<file path="src/rtl/cam_pkg.sv">
// Shared constants, FSM state encoding and colour conversion for the camera capture path.
// Latency: n/a (declarations only).
// Backpressure: n/a.
package cam_pkg;

    localparam int SCREEN_WIDTH  = 176;
    localparam int SCREEN_HEIGHT = 144;
    localparam int ADDR_W        = 15;
    localparam int FRAME_PIXELS  = SCREEN_WIDTH * SCREEN_HEIGHT;

    // Column and row counters must hold SCREEN_WIDTH and SCREEN_HEIGHT themselves.
    localparam int COL_W = 8;
    localparam int ROW_W = 8;

    typedef enum logic [1:0] {
        IDLE,
        WAIT_VSYNC,
        CAPTURE,
        DONE
    } cam_state_t;

    // RGB565 arrives MSB byte first: RRRRRGGG GGGBBBBB. Keep the top bits of each channel.
    function automatic logic [7:0] rgb565_to_rgb332(input logic [7:0] byte1, input logic [7:0] byte2);
        return {byte1[7:5], byte1[2:0], byte2[4:3]};
    endfunction

endpackage

</file>
<file path="src/rtl/cam_capture_ctrl_if.sv">
// Camera input bus plus frame-buffer write bus of the capture controller.
// Latency: n/a (wiring only).
// Backpressure: none; the camera streams and the RAM accepts every write.
interface cam_capture_ctrl_if;

    logic                       VSYNC;
    logic                       HREF;
    logic [7:0]                 DATA;
    logic                       W_EN;
    logic [cam_pkg::ADDR_W-1:0] WRITE_ADDRESS;
    logic [7:0]                 PIXEL_DATA;
    logic                       FRAME_DONE;
    logic                       BUSY;

    // The capture controller: consumes camera bytes, drives frame-buffer writes.
    modport master (
        input  VSYNC, HREF, DATA,
        output W_EN, WRITE_ADDRESS, PIXEL_DATA, FRAME_DONE, BUSY
    );

    // The camera / frame-buffer side.
    modport slave (
        output VSYNC, HREF, DATA,
        input  W_EN, WRITE_ADDRESS, PIXEL_DATA, FRAME_DONE, BUSY
    );

endinterface

</file>
<file path="src/rtl/cam_byte_assembler.sv">
// Pairs camera bytes into pixels and converts each RGB565 pair to RGB332.
// Latency: pixel valid combinationally in the cycle the second byte is presented.
// Backpressure: none; clr discards a half-assembled pixel.
module cam_byte_assembler
    import cam_pkg::*;
(
    input  logic       CLK,
    input  logic       RESET,
    input  logic       clr,
    input  logic       en,
    input  logic [7:0] din,
    output logic       pix_vld,
    output logic [7:0] pix
);

    logic       phase;
    logic [7:0] byte1;

    // Toggle byte phase on each accepted byte and hold the first byte of the pair.
    always_ff @(posedge CLK) begin
        if (RESET || clr) begin
            phase <= 1'b0;
            byte1 <= '0;
        end else if (en) begin
            if (!phase) begin
                byte1 <= din;
            end
            phase <= ~phase;
        end
    end

    assign pix_vld = en && phase;
    assign pix     = rgb565_to_rgb332(byte1, din);

endmodule

</file>
<file path="src/rtl/cam_capture_ctrl.sv">
// Frame/line sequencer turning the camera byte stream into 176x144 RGB332 frame-buffer writes.
// Latency: W_EN/WRITE_ADDRESS/PIXEL_DATA registered, one cycle after the second byte of a pixel.
// Backpressure: none; out-of-window bytes are dropped. CAM_STATS_EN adds RED_COUNT/BLUE_COUNT.
module cam_capture_ctrl
    import cam_pkg::*;
(
    input  logic                   CLK,
    input  logic                   RESET,
    input  logic                   ENABLE,
    cam_capture_ctrl_if.master     cam
`ifdef CAM_STATS_EN
    ,
    output logic [ADDR_W-1:0]      RED_COUNT,
    output logic [ADDR_W-1:0]      BLUE_COUNT
`endif
);

    localparam logic [COL_W-1:0]  COL_LIMIT = COL_W'(SCREEN_WIDTH);
    localparam logic [ROW_W-1:0]  ROW_LAST  = ROW_W'(SCREEN_HEIGHT - 1);
    localparam logic [ADDR_W-1:0] ADDR_LAST = ADDR_W'(FRAME_PIXELS - 1);
    localparam logic [ADDR_W-1:0] LINE_LEN  = ADDR_W'(SCREEN_WIDTH);

    cam_state_t        state;
    logic              vsync_q;
    logic              href_q;
    logic [COL_W-1:0]  col;
    logic [ROW_W-1:0]  row;
    logic [ADDR_W-1:0] addr_cnt;

    logic              in_capture;
    logic              vsync_rise;
    logic              vsync_fall;
    logic              href_fall;
    logic              frame_start;
    logic              line_end;
    logic              pix_vld;
    logic [7:0]        pix;
    logic              wr;

    assign in_capture  = (state == CAPTURE);
    assign vsync_rise  = ~vsync_q & cam.VSYNC;
    assign vsync_fall  = vsync_q & ~cam.VSYNC;
    assign href_fall   = href_q & ~cam.HREF;
    assign frame_start = (state == WAIT_VSYNC) && vsync_fall;
    // A line only counts once at least one pixel landed in it.
    assign line_end    = in_capture && href_fall && (col != '0);
    // Row is always inside the window while capturing; the column may run past it.
    assign wr          = pix_vld && (col < COL_LIMIT);

    cam_byte_assembler u_asm (
        .CLK     (CLK),
        .RESET   (RESET),
        .clr     (!in_capture || href_fall),
        .en      (in_capture && cam.HREF),
        .din     (cam.DATA),
        .pix_vld (pix_vld),
        .pix     (pix)
    );

    // Frame FSM with line/column tracking, running write address and registered outputs.
    always_ff @(posedge CLK) begin
        if (RESET) begin
            state             <= IDLE;
            vsync_q           <= 1'b0;
            href_q            <= 1'b0;
            row               <= '0;
            col               <= '0;
            addr_cnt          <= '0;
            cam.W_EN          <= 1'b0;
            cam.WRITE_ADDRESS <= '0;
            cam.PIXEL_DATA    <= '0;
            cam.FRAME_DONE    <= 1'b0;
            cam.BUSY          <= 1'b0;
        end else begin
            vsync_q        <= cam.VSYNC;
            href_q         <= cam.HREF;
            cam.W_EN       <= 1'b0;
            cam.FRAME_DONE <= 1'b0;
            case (state)
                IDLE: begin
                    if (ENABLE) begin
                        state <= WAIT_VSYNC;
                    end
                end
                WAIT_VSYNC: begin
                    if (frame_start) begin
                        state    <= CAPTURE;
                        row      <= '0;
                        col      <= '0;
                        addr_cnt <= '0;
                        cam.BUSY <= 1'b1;
                    end
                end
                CAPTURE: begin
                    if (wr) begin
                        cam.W_EN          <= 1'b1;
                        cam.WRITE_ADDRESS <= addr_cnt;
                        cam.PIXEL_DATA    <= pix;
                        col               <= col + COL_W'(1);
                        // Hold at the last pixel so the counter stays inside the buffer.
                        if (addr_cnt != ADDR_LAST) begin
                            addr_cnt <= addr_cnt + ADDR_W'(1);
                        end
                    end
                    if (vsync_rise || (line_end && row == ROW_LAST)) begin
                        state          <= DONE;
                        cam.FRAME_DONE <= 1'b1;
                        cam.BUSY       <= 1'b0;
                    end else if (line_end) begin
                        row      <= row + ROW_W'(1);
                        col      <= '0;
                        // Skip whatever a short line left unwritten so the next row starts aligned.
                        addr_cnt <= addr_cnt + (LINE_LEN - ADDR_W'(col));
                    end
                end
                DONE: begin
                    state <= ENABLE ? WAIT_VSYNC : IDLE;
                end
                default: begin
                    state <= IDLE;
                end
            endcase
        end
    end

`ifdef CAM_STATS_EN
    // Per-frame colour tallies; they hold after FRAME_DONE until the next frame starts.
    always_ff @(posedge CLK) begin
        if (RESET || frame_start) begin
            RED_COUNT  <= '0;
            BLUE_COUNT <= '0;
        end else if (wr) begin
            if (pix[7:5] >= 3'd5 && pix[1:0] == 2'b00) begin
                RED_COUNT <= RED_COUNT + ADDR_W'(1);
            end
            if (pix[1:0] == 2'b11 && pix[7:5] <= 3'd2) begin
                BLUE_COUNT <= BLUE_COUNT + ADDR_W'(1);
            end
        end
    end
`endif

endmodule

</file>
<file path="src/flat_wrapper.sv">
// flat-port wrapper written by rule: the top's interface ports become plain ports
module cam_capture_ctrl_flat import cam_pkg::*;
  (CLK, RESET, ENABLE, cam_VSYNC, cam_HREF, cam_DATA, cam_W_EN, cam_WRITE_ADDRESS, cam_PIXEL_DATA, cam_FRAME_DONE, cam_BUSY);
  cam_capture_ctrl_if cam_i ();
  input  logic CLK;
  input  logic RESET;
  input  logic ENABLE;
  input wire logic [$bits(cam_i.VSYNC)-1:0] cam_VSYNC;
  input wire logic [$bits(cam_i.HREF)-1:0] cam_HREF;
  input wire logic [$bits(cam_i.DATA)-1:0] cam_DATA;
  output wire logic [$bits(cam_i.W_EN)-1:0] cam_W_EN;
  output wire logic [$bits(cam_i.WRITE_ADDRESS)-1:0] cam_WRITE_ADDRESS;
  output wire logic [$bits(cam_i.PIXEL_DATA)-1:0] cam_PIXEL_DATA;
  output wire logic [$bits(cam_i.FRAME_DONE)-1:0] cam_FRAME_DONE;
  output wire logic [$bits(cam_i.BUSY)-1:0] cam_BUSY;
  assign cam_i.VSYNC = cam_VSYNC;
  assign cam_i.HREF = cam_HREF;
  assign cam_i.DATA = cam_DATA;
  assign cam_W_EN = cam_i.W_EN;
  assign cam_WRITE_ADDRESS = cam_i.WRITE_ADDRESS;
  assign cam_PIXEL_DATA = cam_i.PIXEL_DATA;
  assign cam_FRAME_DONE = cam_i.FRAME_DONE;
  assign cam_BUSY = cam_i.BUSY;
  cam_capture_ctrl u_core (.CLK(CLK), .RESET(RESET), .ENABLE(ENABLE), .cam(cam_i));
endmodule
</file>
<file path="config.mk">
export PLATFORM = asap7
export DESIGN_NAME = cam_capture_ctrl_flat
export DESIGN_NICKNAME = d
export VERILOG_FILES = /design/src/rtl/cam_pkg.sv /design/src/rtl/cam_capture_ctrl_if.sv /design/src/rtl/cam_byte_assembler.sv /design/src/rtl/cam_capture_ctrl.sv /design/src/flat_wrapper.sv
export SDC_FILE = /design/constraint.sdc
export NUM_CORES = 1
export LEC_CHECK = 0
export BUFFER_PORTS_ARGS = -buffer_cell BUFx2_ASAP7_75t_R
export CORE_ASPECT_RATIO = 0.7
export CORE_UTILIZATION = 62
export CORNER = TC
export CTS_BUF_LIST = BUFx8_ASAP7_75t_R
export CTS_CLUSTER_SIZE = 20
export DETAILED_ROUTE_END_ITERATION = 10
export HOLD_SLACK_MARGIN = 3.0
export PLACE_DENSITY_LB_ADDON = 0.1
export SLEW_MARGIN = 20
export SYNTH_ARGS = -nofsm -noshare
export SYNTH_HDL_FRONTEND = slang
export SYNTH_SLANG_ARGS = --single-unit
</file>
<file path="constraint.sdc">
# times in ps, capacitances in fF
create_clock -name CLK -period 560 [get_ports CLK]
set_input_delay 0 -clock CLK [delete_from_list [all_inputs] [get_ports CLK]]
set_output_delay 0 -clock CLK [all_outputs]
set_load 1 [all_outputs]
</file>
After elaboration in Yosys (flattened, before gate mapping)
Cells that the tools add are included.
{"block": "classes", "n_mux": 24, "add_sub_neg": 5, "order_cmp": 1, "n_reduce_logical": 21, "n_bitwise": 8, "eq_ne": 10}
{"operator": "two-way mux 15 bit", "n": 5}
{"operator": "two-way mux 8 bit", "n": 6}
{"operator": "case mux 8 bit (2 select lines)", "n": 2}
{"operator": "case mux 15 bit (2 select lines)", "n": 1}
{"operator": "adder 8 x 1 -> 8 bit (second input constant)", "n": 2}
{"operator": "adder 15 x 1 -> 15 bit (second input constant)", "n": 1}
{"operator": "adder 15 bit", "n": 1}
{"operator": "inequality test 15 bit (second input constant)", "n": 1}
{"operator": "subtractor 8 x 8 -> 9 bit (first input constant)", "n": 1}
{"operator": "equality test 8 bit (second input constant)", "n": 1}
{"operator": "less-than comparator 8 bit (second input constant)", "n": 1}
{"operator": "inequality test 2 bit (second input constant)", "n": 4}
{"operator": "case mux 2 bit (4 select lines)", "n": 1}
{"operator": "nonzero test 8 bit", "n": 1}
{"operator": "logical AND 1 bit", "n": 7}
{"operator": "two-way mux 2 bit", "n": 3}
{"operator": "AND reduction 2 bit", "n": 3}
{"operator": "AND reduction 3 bit", "n": 2}
{"operator": "two-way mux 1 bit", "n": 5}
{"operator": "inverter 1 bit", "n": 5}
{"operator": "equality test 2 bit (second input constant)", "n": 2}
{"operator": "AND reduction 4 bit", "n": 1}
{"operator": "AND 1 bit", "n": 3}
{"operator": "logical OR 1 bit", "n": 3}
{"operator": "other kinds (7)", "n": 7}
{"block": "totals", "word_cells": 82, "output_inout_bits": 26, "reg_bits": 70, "input_bits": 13}

Longest topological paths before layout
Gate-level depths: netlist of run 1.
{"block": "depth", "word_depth": 8, "depth_mapped": 12, "depth_no_buf": 9}

Cells and area by module
Synthesis of run 1 repeated with hierarchy kept, for this count alone.
{"block": "unflattened", "cells_unflattened": 527, "hier_area_um2": 63.598}
{"module": "cam_capture_ctrl", "instances": 1, "cells_per_inst": 487, "area_per_inst_um2": 58.553, "seq_area_each_um2": 17.788}
{"module": "cam_byte_assembler", "instances": 1, "cells_per_inst": 40, "area_per_inst_um2": 5.045, "seq_area_each_um2": 2.041}

Worst setup path before layout of run 1
Ideal clock, no wire load.
{"block": "synth_timing", "path_kind": "flip-flop to flip-flop", "from": "register u_core.col[2]", "to": "register u_core.row[7]", "required_time_ps": 539.9, "slack_ps": 138.4, "n_path_buf": 2, "synth_period_minus_slack_ps": 421.6, "path_stages_with_launch": 12, "setup_ps": 20.1, "arrival_ps": 401.4, "cell_sequence": "DFFHQNx1 > BUFx6f > AND4x2 > BUFx6f > AND5x2 > OA31x2 > AOI21x1 > OR3x1 > OR3x1 > OR2x2 > NAND2x1 > AND3x2"}
{"block": "synth_between", "elab_chain_cells": 6, "elab_cells_between_ends": 7, "classes_between": "2 x eq/ne; 5 x reduce/logical"}
{"item": "start: declaration", "line_no": "cam_capture_ctrl.sv:26", "source": "logic [COL_W-1:0] col;"}
{"item": "start signal: assignment", "line_no": "cam_capture_ctrl.sv:99", "source": "col <= col + COL_W'(1);"}
{"item": "nonzero test 8 bit (*)", "line_no": "cam_capture_ctrl.sv:46", "source": "assign line_end = in_capture && href_fall && (col != '0);"}
{"item": "logical AND 1 bit (*)", "line_no": "cam_capture_ctrl.sv:46"}
{"item": "logical AND 1 bit", "line_no": "cam_capture_ctrl.sv:105", "source": "if (vsync_rise || (line_end && row == ROW_LAST)) begin"}
{"item": "logical OR 1 bit", "line_no": "cam_capture_ctrl.sv:105"}
{"item": "inequality test 2 bit (no source line)"}
{"item": "AND reduction 4 bit (no source line) (*)"}
{"item": "end signal: assignment", "line_no": "cam_capture_ctrl.sv:110", "source": "row <= row + ROW_W'(1);"}
{"item": "end: declaration", "line_no": "cam_capture_ctrl.sv:27", "source": "logic [ROW_W-1:0] row;"}
Every way passes the cells marked *; elsewhere a longest branch is shown, timed or not.
A chain may end at the register's enable or synchronous reset.

Worst setup path in the final report of run 1
Ends and elaborated chain as after synthesis.

==> results of run 1 <==
[worst max-delay path, delay by kind of cell, from the launching register on]
kind	cells	cell delay, ps
flip-flops	1	75
AO/OA/AOI/OAI	2	78
AND/OR/NAND/NOR	7	283
[cell usage after synthesis (3+ instances only)]
master	number	area, µm²
OA33x2	3	0.437
AOI21x1	9	1.05
INVx1	54	2.36
OAI21x1	13	1.52
XNOR2x2	23	3.69
OAI22x1	6	0.875
AND4x1	5	0.510
MAJx2	3	0.394
OR2x2	15	1.31
AO32x1	6	0.700
XOR2x2	4	0.642
NAND2x1	47	4.11
DFFHQNx1	68	19.8
OR3x1	28	2.45
AO21x1	29	2.54
OA211x2	37	4.32
BUFx2	26	1.90
OR4x1	9	0.919
AND3x1	22	1.92
NOR2x1	14	1.22
AO221x1	3	0.437
AND2x2	25	2.19
AOI211x1	4	0.700
OA21x2	18	1.84
[worst max-delay path by stage]
stage / end / slack [ps]
final: u_core.row[7]$_SDFFE_PP0P_ / 105
after global routing: u_core.row[7]$_SDFFE_PP0P_ / 98
after CTS: u_core.row[7]$_SDFFE_PP0P_ / 110
after detailed placement: u_core.row[7]$_SDFFE_PP0P_ / 109
after global placement: u_core.row[7]$_SDFFE_PP0P_ / 119
after floorplan: u_core.row[7]$_SDFFE_PP0P_ / 138
[layout make-up]
cell class                      count  share of cell area [%]
Tap cell                           60                    2.56
Inverter                           54                    3.45
Timing Repair Buffer               59                    6.31
Sequential cell                    68                    29.0
Clock buffer                       10                    2.56
Multi-Input combinational cell    349                    55.5
Clock inverter                      6                   0.682
[metal layers]
metal  vias up  global-route usage [%]
M1        1839                       -
M2        2613                    24.9
M3         323                    20.2
M4          43                    4.26
M5           0                    2.43
M6           0                       0
M7           -                       0
[cell families (layout without fill, tap and decap cells)]
kind of cell             count (synthesis)  in the layout  share of synthesized area, %
AO/OA/AOI/OAI                          141            141                          26.8
XOR/XNOR                                27             27                          6.90
adder cells (fa/ha/maj)                  3              3                         0.627
buffers and inverters                   86            129                          7.94
flip-flops                              68             68                          31.6
AND/OR/NAND/NOR                        178            178                          26.1
[layout by cell type (no fill, tap or decap), drive strengths merged, types with 13 or more instances in the layout]
cell and n:
OR3 28, NOR2 14, INV 60, OR2 17, AO21 29, OA21 18, BUF 69, AND3 23
NAND2 47, OA211 37, XNOR2 23, OAI21 13, AND2 25, DFFHQN 68
[where the power goes]
part,internal [mW],leakage [nW],switching [mW]
clock network,0.0647,2.90,0.0572
registers,0.145,14.9,0.000938
logic,0.00640,52.5,0.00718
total,0.216,70.3,0.0653
[metrics by stage]
stage	worst slack [ps]	power, mW
floorplan	138	0.159
global placement	119	0.161
detailed placement	109	0.162
CTS	110	0.283
global route	97.5	0.287
finish	105	0.281
[sequential cells by signal, summed over array words and instances (netlist names), 2 cells and up]
register,cells
u_core.cam.PIXEL_DATA,8
u_core.addr_cnt,15
u_core.cam.WRITE_ADDRESS,15
u_core.row,8
u_core.u_asm.byte1,6
u_core.state,2
u_core.col,8
==> summary.txt, run 1 <==
Outcome
  • Status: finished, final reports clean

Layout
  • Area overhead of the layout relative to synthesis: 9.01%
  • Fin util: 70.5%
  • Non-filler instance count after layout: 606
  • Area taken by multi-input logic gates: 38.0 µm²
  • Number of filler instances in the final layout: 507
  • Net count of the finished layout: 554
  • Post-route cell area: 68.4 µm²
  • Antenna diode count: 0
  • Fraction of final layout cells sized beyond drive strength 1: 40.1%
  • FF/Latch Area: 19.8 µm²

Logic synthesis
  • Mapped cell area: 62.8 µm²
  • Share of synthesized area occupied by flip-flops and latches: 31.6%
  • Netlist cell types: 45
  • Net count after synthesis: 516
  • Flop and latch count out of synthesis: 68
  • Number of standard cells after synthesis: 503
  • Async set or reset register ratio after synthesis: 0%
  • Number of warnings printed during yosys synthesis: 1
  • Synthesized area divided by synthesized cell count: 0.125 µm²
  • Ys flop type: DFFHQNx1

Place
  • Port buffer count: 38
  • Total placed cells including tap cells: 570
  • Weighted congestion reported at the end of routability-driven placement: 0.566
  • Post-place instance area: 64.7 µm²
  • Estimated wirelength of the detail-placed design: 890 µm

STA
  • Worst slew pin tran: 161 ps
  • Final Hold Slack: 4.67 ps
  • Achievable frequency: 2.20 GHz
  • Final Cycle Share: 81.3%
  • # setup viols final: 0
  • Tightest slew margin relative to the limit: 49.7%
  • Final worst path period need: 455 ps
  • Post-Route Setup TNS: 0 ps
  • Worst clock skew on the final layout: 3.81 ps
  • Pins Over Slew Limit: 0
  • RSZ-0062 raised after global routing: false
  • Fin. Hold Viols: 0

Critical path
  • Library cell contributing the largest single delay on the critical path: DFFHQNx1
  • Required time of the critical path: 601 ps
  • Crit. End Element: register
  • Stage delay of the slowest cell on the critical path: 75 ps
  • CP max FO: 12
  • Setup crit start: u_core.col[2]$_SDFFE_PP0P_
  • Register-to-register setup slack: 105 ps
  • Crit Reg-Reg Endpoint: u_core.row[7]$_SDFFE_PP0P_
  • Launch point of the worst reg-to-reg path: u_core.col[2]$_SDFFE_PP0P_
  • Startpoint-to-endpoint class of the critical path: reg2reg
  • Element type at the critical path start: register
  • Ordered cell list for the critical path: AND4x2 -> AND5x2 -> OA31x2 -> AOI21x1 -> OR3x1 -> OR3x1 -> OR2x2 -> NAND2x1 -> AND3x2
  • Number of cells traversed by the worst register-to-register path: 9
  • CP most frequent cell: OR3x1
  • Arrival time of data at the critical path endpoint: 496 ps

Min path
  • Worst min path class: in2reg
  • Worst Hold Depth: 4
  • Endpoint of the worst hold-timing path: u_core.cam.WRITE_ADDRESS[0]$_SDFFE_PP0P_
  • Worst Min Path Start: RESET

GRT
  • Number of global-route vias before repair: 4241
  • Largest net degree at the start of global routing: 39
  • Wire length of the first global-routing pass: 2.01 mm
  • Total routing usage reported by global routing: 10.6%
  • Leftover overflow at the end of global routing: 0

Pwr
  • Pleak: 70.3 nW
  • Total power density per cell area: 4110 nW/µm²
  • Worst-case vdd ir drop: 1.47 mV

Detailed routing
  • Overall via count from detail_route: 4818
  • Via-per-instance ratio: 7.95
  • Total Wirelength: 1.26 mm
  • Number of DRC markers after the initial detailed-route iteration: 149
  • Highest metal layer used by the detailed router: M5
  • DRC violation count after routing: 0
  • Detail Route M4 WL: 149 µm
  • Total routed wire length on the M2 layer: 490 µm
  • Routed Antenna Nets: 0
  • DR WL M3: 594 µm
  • Routed wirelength normalized by instance count: 2.08 µm
  • DRT Pass-1 Iters: 4

Floorplanning
  • Die Outline Area: 146 µm²
  • DIE HEIGHT: 10.4 µm
  • # IOs: 39
  • Site row count: 30
  • Initial Utilization: 64.6%
  • Floorplan Core Area: 97.1 µm²
  • Floorplan die width: 14.0 µm

Clock network
  • CTS Buffer Depth: 2
  • Level count of the clock H-tree: 3
  • Buffer cell driving the clock tree root: BUFx8
  • Total CTS buffers: 9
  • Post-CTS Resized: 0
  • Clock tree from TritonCTS: built
  • Hold-fix buffer count after cts: 20
  • Post-CTS setup-driven buffer insertion count: 0
  • Clk pin slew, worst setup/hold paths: 16 ps
  • Sinks on Clock Net: 68
  • Clk Latency, worst-skew pair: 54 ps

Flow run
  • Reported max-cap violation count: 0
Power figures use the tool's default switching activity.
==> inputs of run 2 (changes only) <==
clock period = 440 ps   (was 560 ps; I/O delays follow)
==> summary.txt, run 2 (synthesis gave the netlist of run 1 again) <==
STA
  • Final Cycle Share: 97.0% (+16 points)
  • Tightest slew margin relative to the limit: 48.1% (-1.6 points)
  • Worst slew pin tran: 166 ps (+5.18 ps)
  • Pins Over Slew Limit: 0 (unchanged)
  • Fin. Hold Viols: 0 (unchanged)
  • # setup viols final: 0 (unchanged)
  • Final worst path period need: 427 ps (-28.4 ps)
  • Post-layout worst setup margin: 13.3 ps (-91.6 ps)
  • Achievable frequency: 2.34 GHz (+6.7%)
  • Worst clock skew on the final layout: 3.38 ps (-0.433 ps)
  • RSZ-0062 raised after global routing: false
  • Post-Route Setup TNS: 0 ps (unchanged)

Pwr
  • Total power density per cell area: 5140 nW/µm² (+25%)
  • Pleak: 73.5 nW (+4.7%)
  • Worst-case vdd ir drop: 2.02 mV (+37%)

Detailed routing
  • Overall via count from detail_route: 4819 (+0.021%)
  • Routed Antenna Nets: 0 (unchanged)
  • Total Wirelength: 1.27 mm (+0.48%)
  • DRC violation count after routing: 0 (unchanged)
  • Number of DRC markers after the initial detailed-route iteration: 134 (-10%)
  • Via-per-instance ratio: 7.74 (-2.7%)
  • Routed wirelength normalized by instance count: 2.03 µm (-2.3%)
  • DRT Pass-1 Iters: 4 (unchanged)

Layout
  • Antenna diode count: 0 (unchanged)
  • Post-route cell area: 69.9 µm² (+2.2%)
  • Net count of the finished layout: 571 (+3.1%)
  • Largest registers ranked by flip-flop count: u_core.addr_cnt x15, u_core.cam.WRITE_ADDRESS x15
  • Number of filler instances in the final layout: 520 (+2.6%)
  • Fin util: 72.0% (+1.5 points)
  • Leading cell type in the layout, fill and taps excluded: DFFHQNx1
  • Area overhead of the layout relative to synthesis: 11.4%
  • Fraction of final layout cells sized beyond drive strength 1: 41.9% (+1.8 points)
  • Highest-count cells in the layout ignoring fill and taps: 68 x DFFHQNx1, 59 x BUFx2, 54 x INVx1, 47 x NAND2x1, 37 x OA211x2

Critical path
  • CP max FO: 12 (unchanged)
  • Number of buffers and inverters on the critical path: 0 (unchanged)
  • Required time of the critical path: 489 ps (-112 ps)
  • Element type at the critical path start: register
  • Register-to-register setup slack: 13 ps (-92 ps)
  • Family of cells with the greatest summed delay on the critical path: compound AO/OA/AOI/OAI gates
  • Crit path depth: 9 (unchanged)
  • Stage delay of the slowest cell on the critical path: 64 ps (-11 ps)
  • Number of cells traversed by the worst register-to-register path: 9 (unchanged)
  • Library cell contributing the largest single delay on the critical path: DFFHQNx1
  • Startpoint-to-endpoint class of the critical path: reg2reg
  • Arrival time of data at the critical path endpoint: 476 ps (-21 ps)
  • CP most frequent cell: OA211x2
  • Crit. End Element: register
  • Ordered cell list for the critical path: AND4x2 -> NOR3x1 -> OA21x2 -> OA33x2 -> OA211x2 -> AO21x1 -> OA211x2 -> OA211x2 -> AO211x2

Place
  • Post-place instance area: 66.1 µm² (+2.2%)
  • Estimated wirelength of the detail-placed design: 917 µm (+3.1%)
  • Pre-CTS setup slack: 22.7 ps (-86.2 ps)
  • Weighted congestion reported at the end of routability-driven placement: 0.594 (+4.8%)
  • Port buffer count: 38 (unchanged)

Floorplanning
  • Site row count: 30 (unchanged)
  • Initial Utilization: 64.6% (unchanged)
  • Floorplan Core Area: 97.1 µm² (unchanged)
  • DIE HEIGHT: 10.4 µm (unchanged)
  • # IOs: 39 (unchanged)
  • Floorplan die width: 14.0 µm (unchanged)
  • Die Outline Area: 146 µm² (unchanged)

GRT
  • M4 global-route usage: 3.28% (-0.98 points)
  • Leftover overflow at the end of global routing: 0 (unchanged)
  • Routing usage on M3: 20.5% (+0.30 points)
  • Largest net degree at the start of global routing: 39 (unchanged)
  • Global-route M2 utilization: 25.7% (+0.80 points)
  • Wire length of the first global-routing pass: 2.01 mm (+0.35%)
  • Number of global-route vias before repair: 4277 (+0.85%)
  • Total routing usage reported by global routing: 10.6% (+0.019 points)
  • GRT Max-Usage Layer: M2

Clock network
  • Buffer cell driving the clock tree root: BUFx8
  • Sinks on Clock Net: 68 (unchanged)
  • Level count of the clock H-tree: 3 (unchanged)
  • Total CTS buffers: 9 (unchanged)
  • Clk Latency, worst-skew pair: 54 ps (about the same)
  • Clock tree from TritonCTS: built
  • CTS Buffer Depth: 2 (unchanged)
  • Clk pin slew, worst setup/hold paths: 16 ps (about the same)

Outcome
  • Status: finished, final reports clean

Flow run
  • Reported max-cap violation count: 0 (unchanged)

Min path
  • Worst Hold Depth: 4 (unchanged)
  • Worst min path class: in2reg
## run 2: changes by cell type in the layout (fill, tap and decap cells not counted), sizes merged
cell,previous run,this run
BUF,69,86
## run 2: cell type report
type	instances	area [µm²]	share of cell area [%]
multi-input cells	349	38.0	54.3
clock buffers	10	1.75	2.50
clock inverters	6	0.467	0.668
repair buffers	76	5.79	8.28
well taps	60	1.75	2.50
inverters	54	2.36	3.38
flip-flops and latches	68	19.8	28.4
## run 2: worst register-to-register path, delay by kind of cell (launching register included)
kind | cells | stage delay [ps]
flip-flops | 1 | 64
AO/OA/AOI/OAI | 7 | 249
AND/OR/NAND/NOR | 2 | 109
## run 2: stage by stage
| stage | instances | hold slack, ps | power (mW) |
|---|---|---|---|
| after detailed placement | 586 | 27.9 | 0.206 |
| after global placement | 586 | 27.4 | 0.206 |
| after global routing | 623 | 4.25 | 0.366 |
| final | 623 | 5.30 | 0.359 |
| after CTS | 623 | 4.02 | 0.360 |
| after floorplan | 503 | 7.03 | 0.202 |
## run 2: path summary, 6_finish.rpt
check / to / start
worst max register to register: u_core.addr_cnt[9]$_SDFFE_PP0P_ / u_core.col[3]$_SDFFE_PP0P_
worst min-delay path: u_core.vsync_q$_SDFF_PP0_ / cam_VSYNC
worst max-delay path: u_core.addr_cnt[9]$_SDFFE_PP0P_ / u_core.col[3]$_SDFFE_PP0P_
worst min register to register: u_core.row[3]$_SDFFE_PP0P_ / u_core.row[3]$_SDFFE_PP0P_
## run 2: repair_timing
| item | CTS | global route |
|---|---|---|
| gates resized for setup | 0 | 0 |
| setup buffers | 0 | 0 |
| hold endpoints to repair | 17 | 0 |
| hold buffers | 21 | 0 |
| endpoints found under the setup margin | 0 | 0 |
## run 2: per-layer routing
layer / wire [µm] / vias up
M1: - / 1873
M2: 507 / 2602
M3: 604 / 306
M4: 129 / 38
M5: 26 / 0
M6: 0 / 0
M7: 0 / -
## run 2: where the power goes
part           switching (mW)  internal [mW]
Sequential           0.000791          0.184
Clock                  0.0732         0.0824
Combinational         0.00955        0.00867
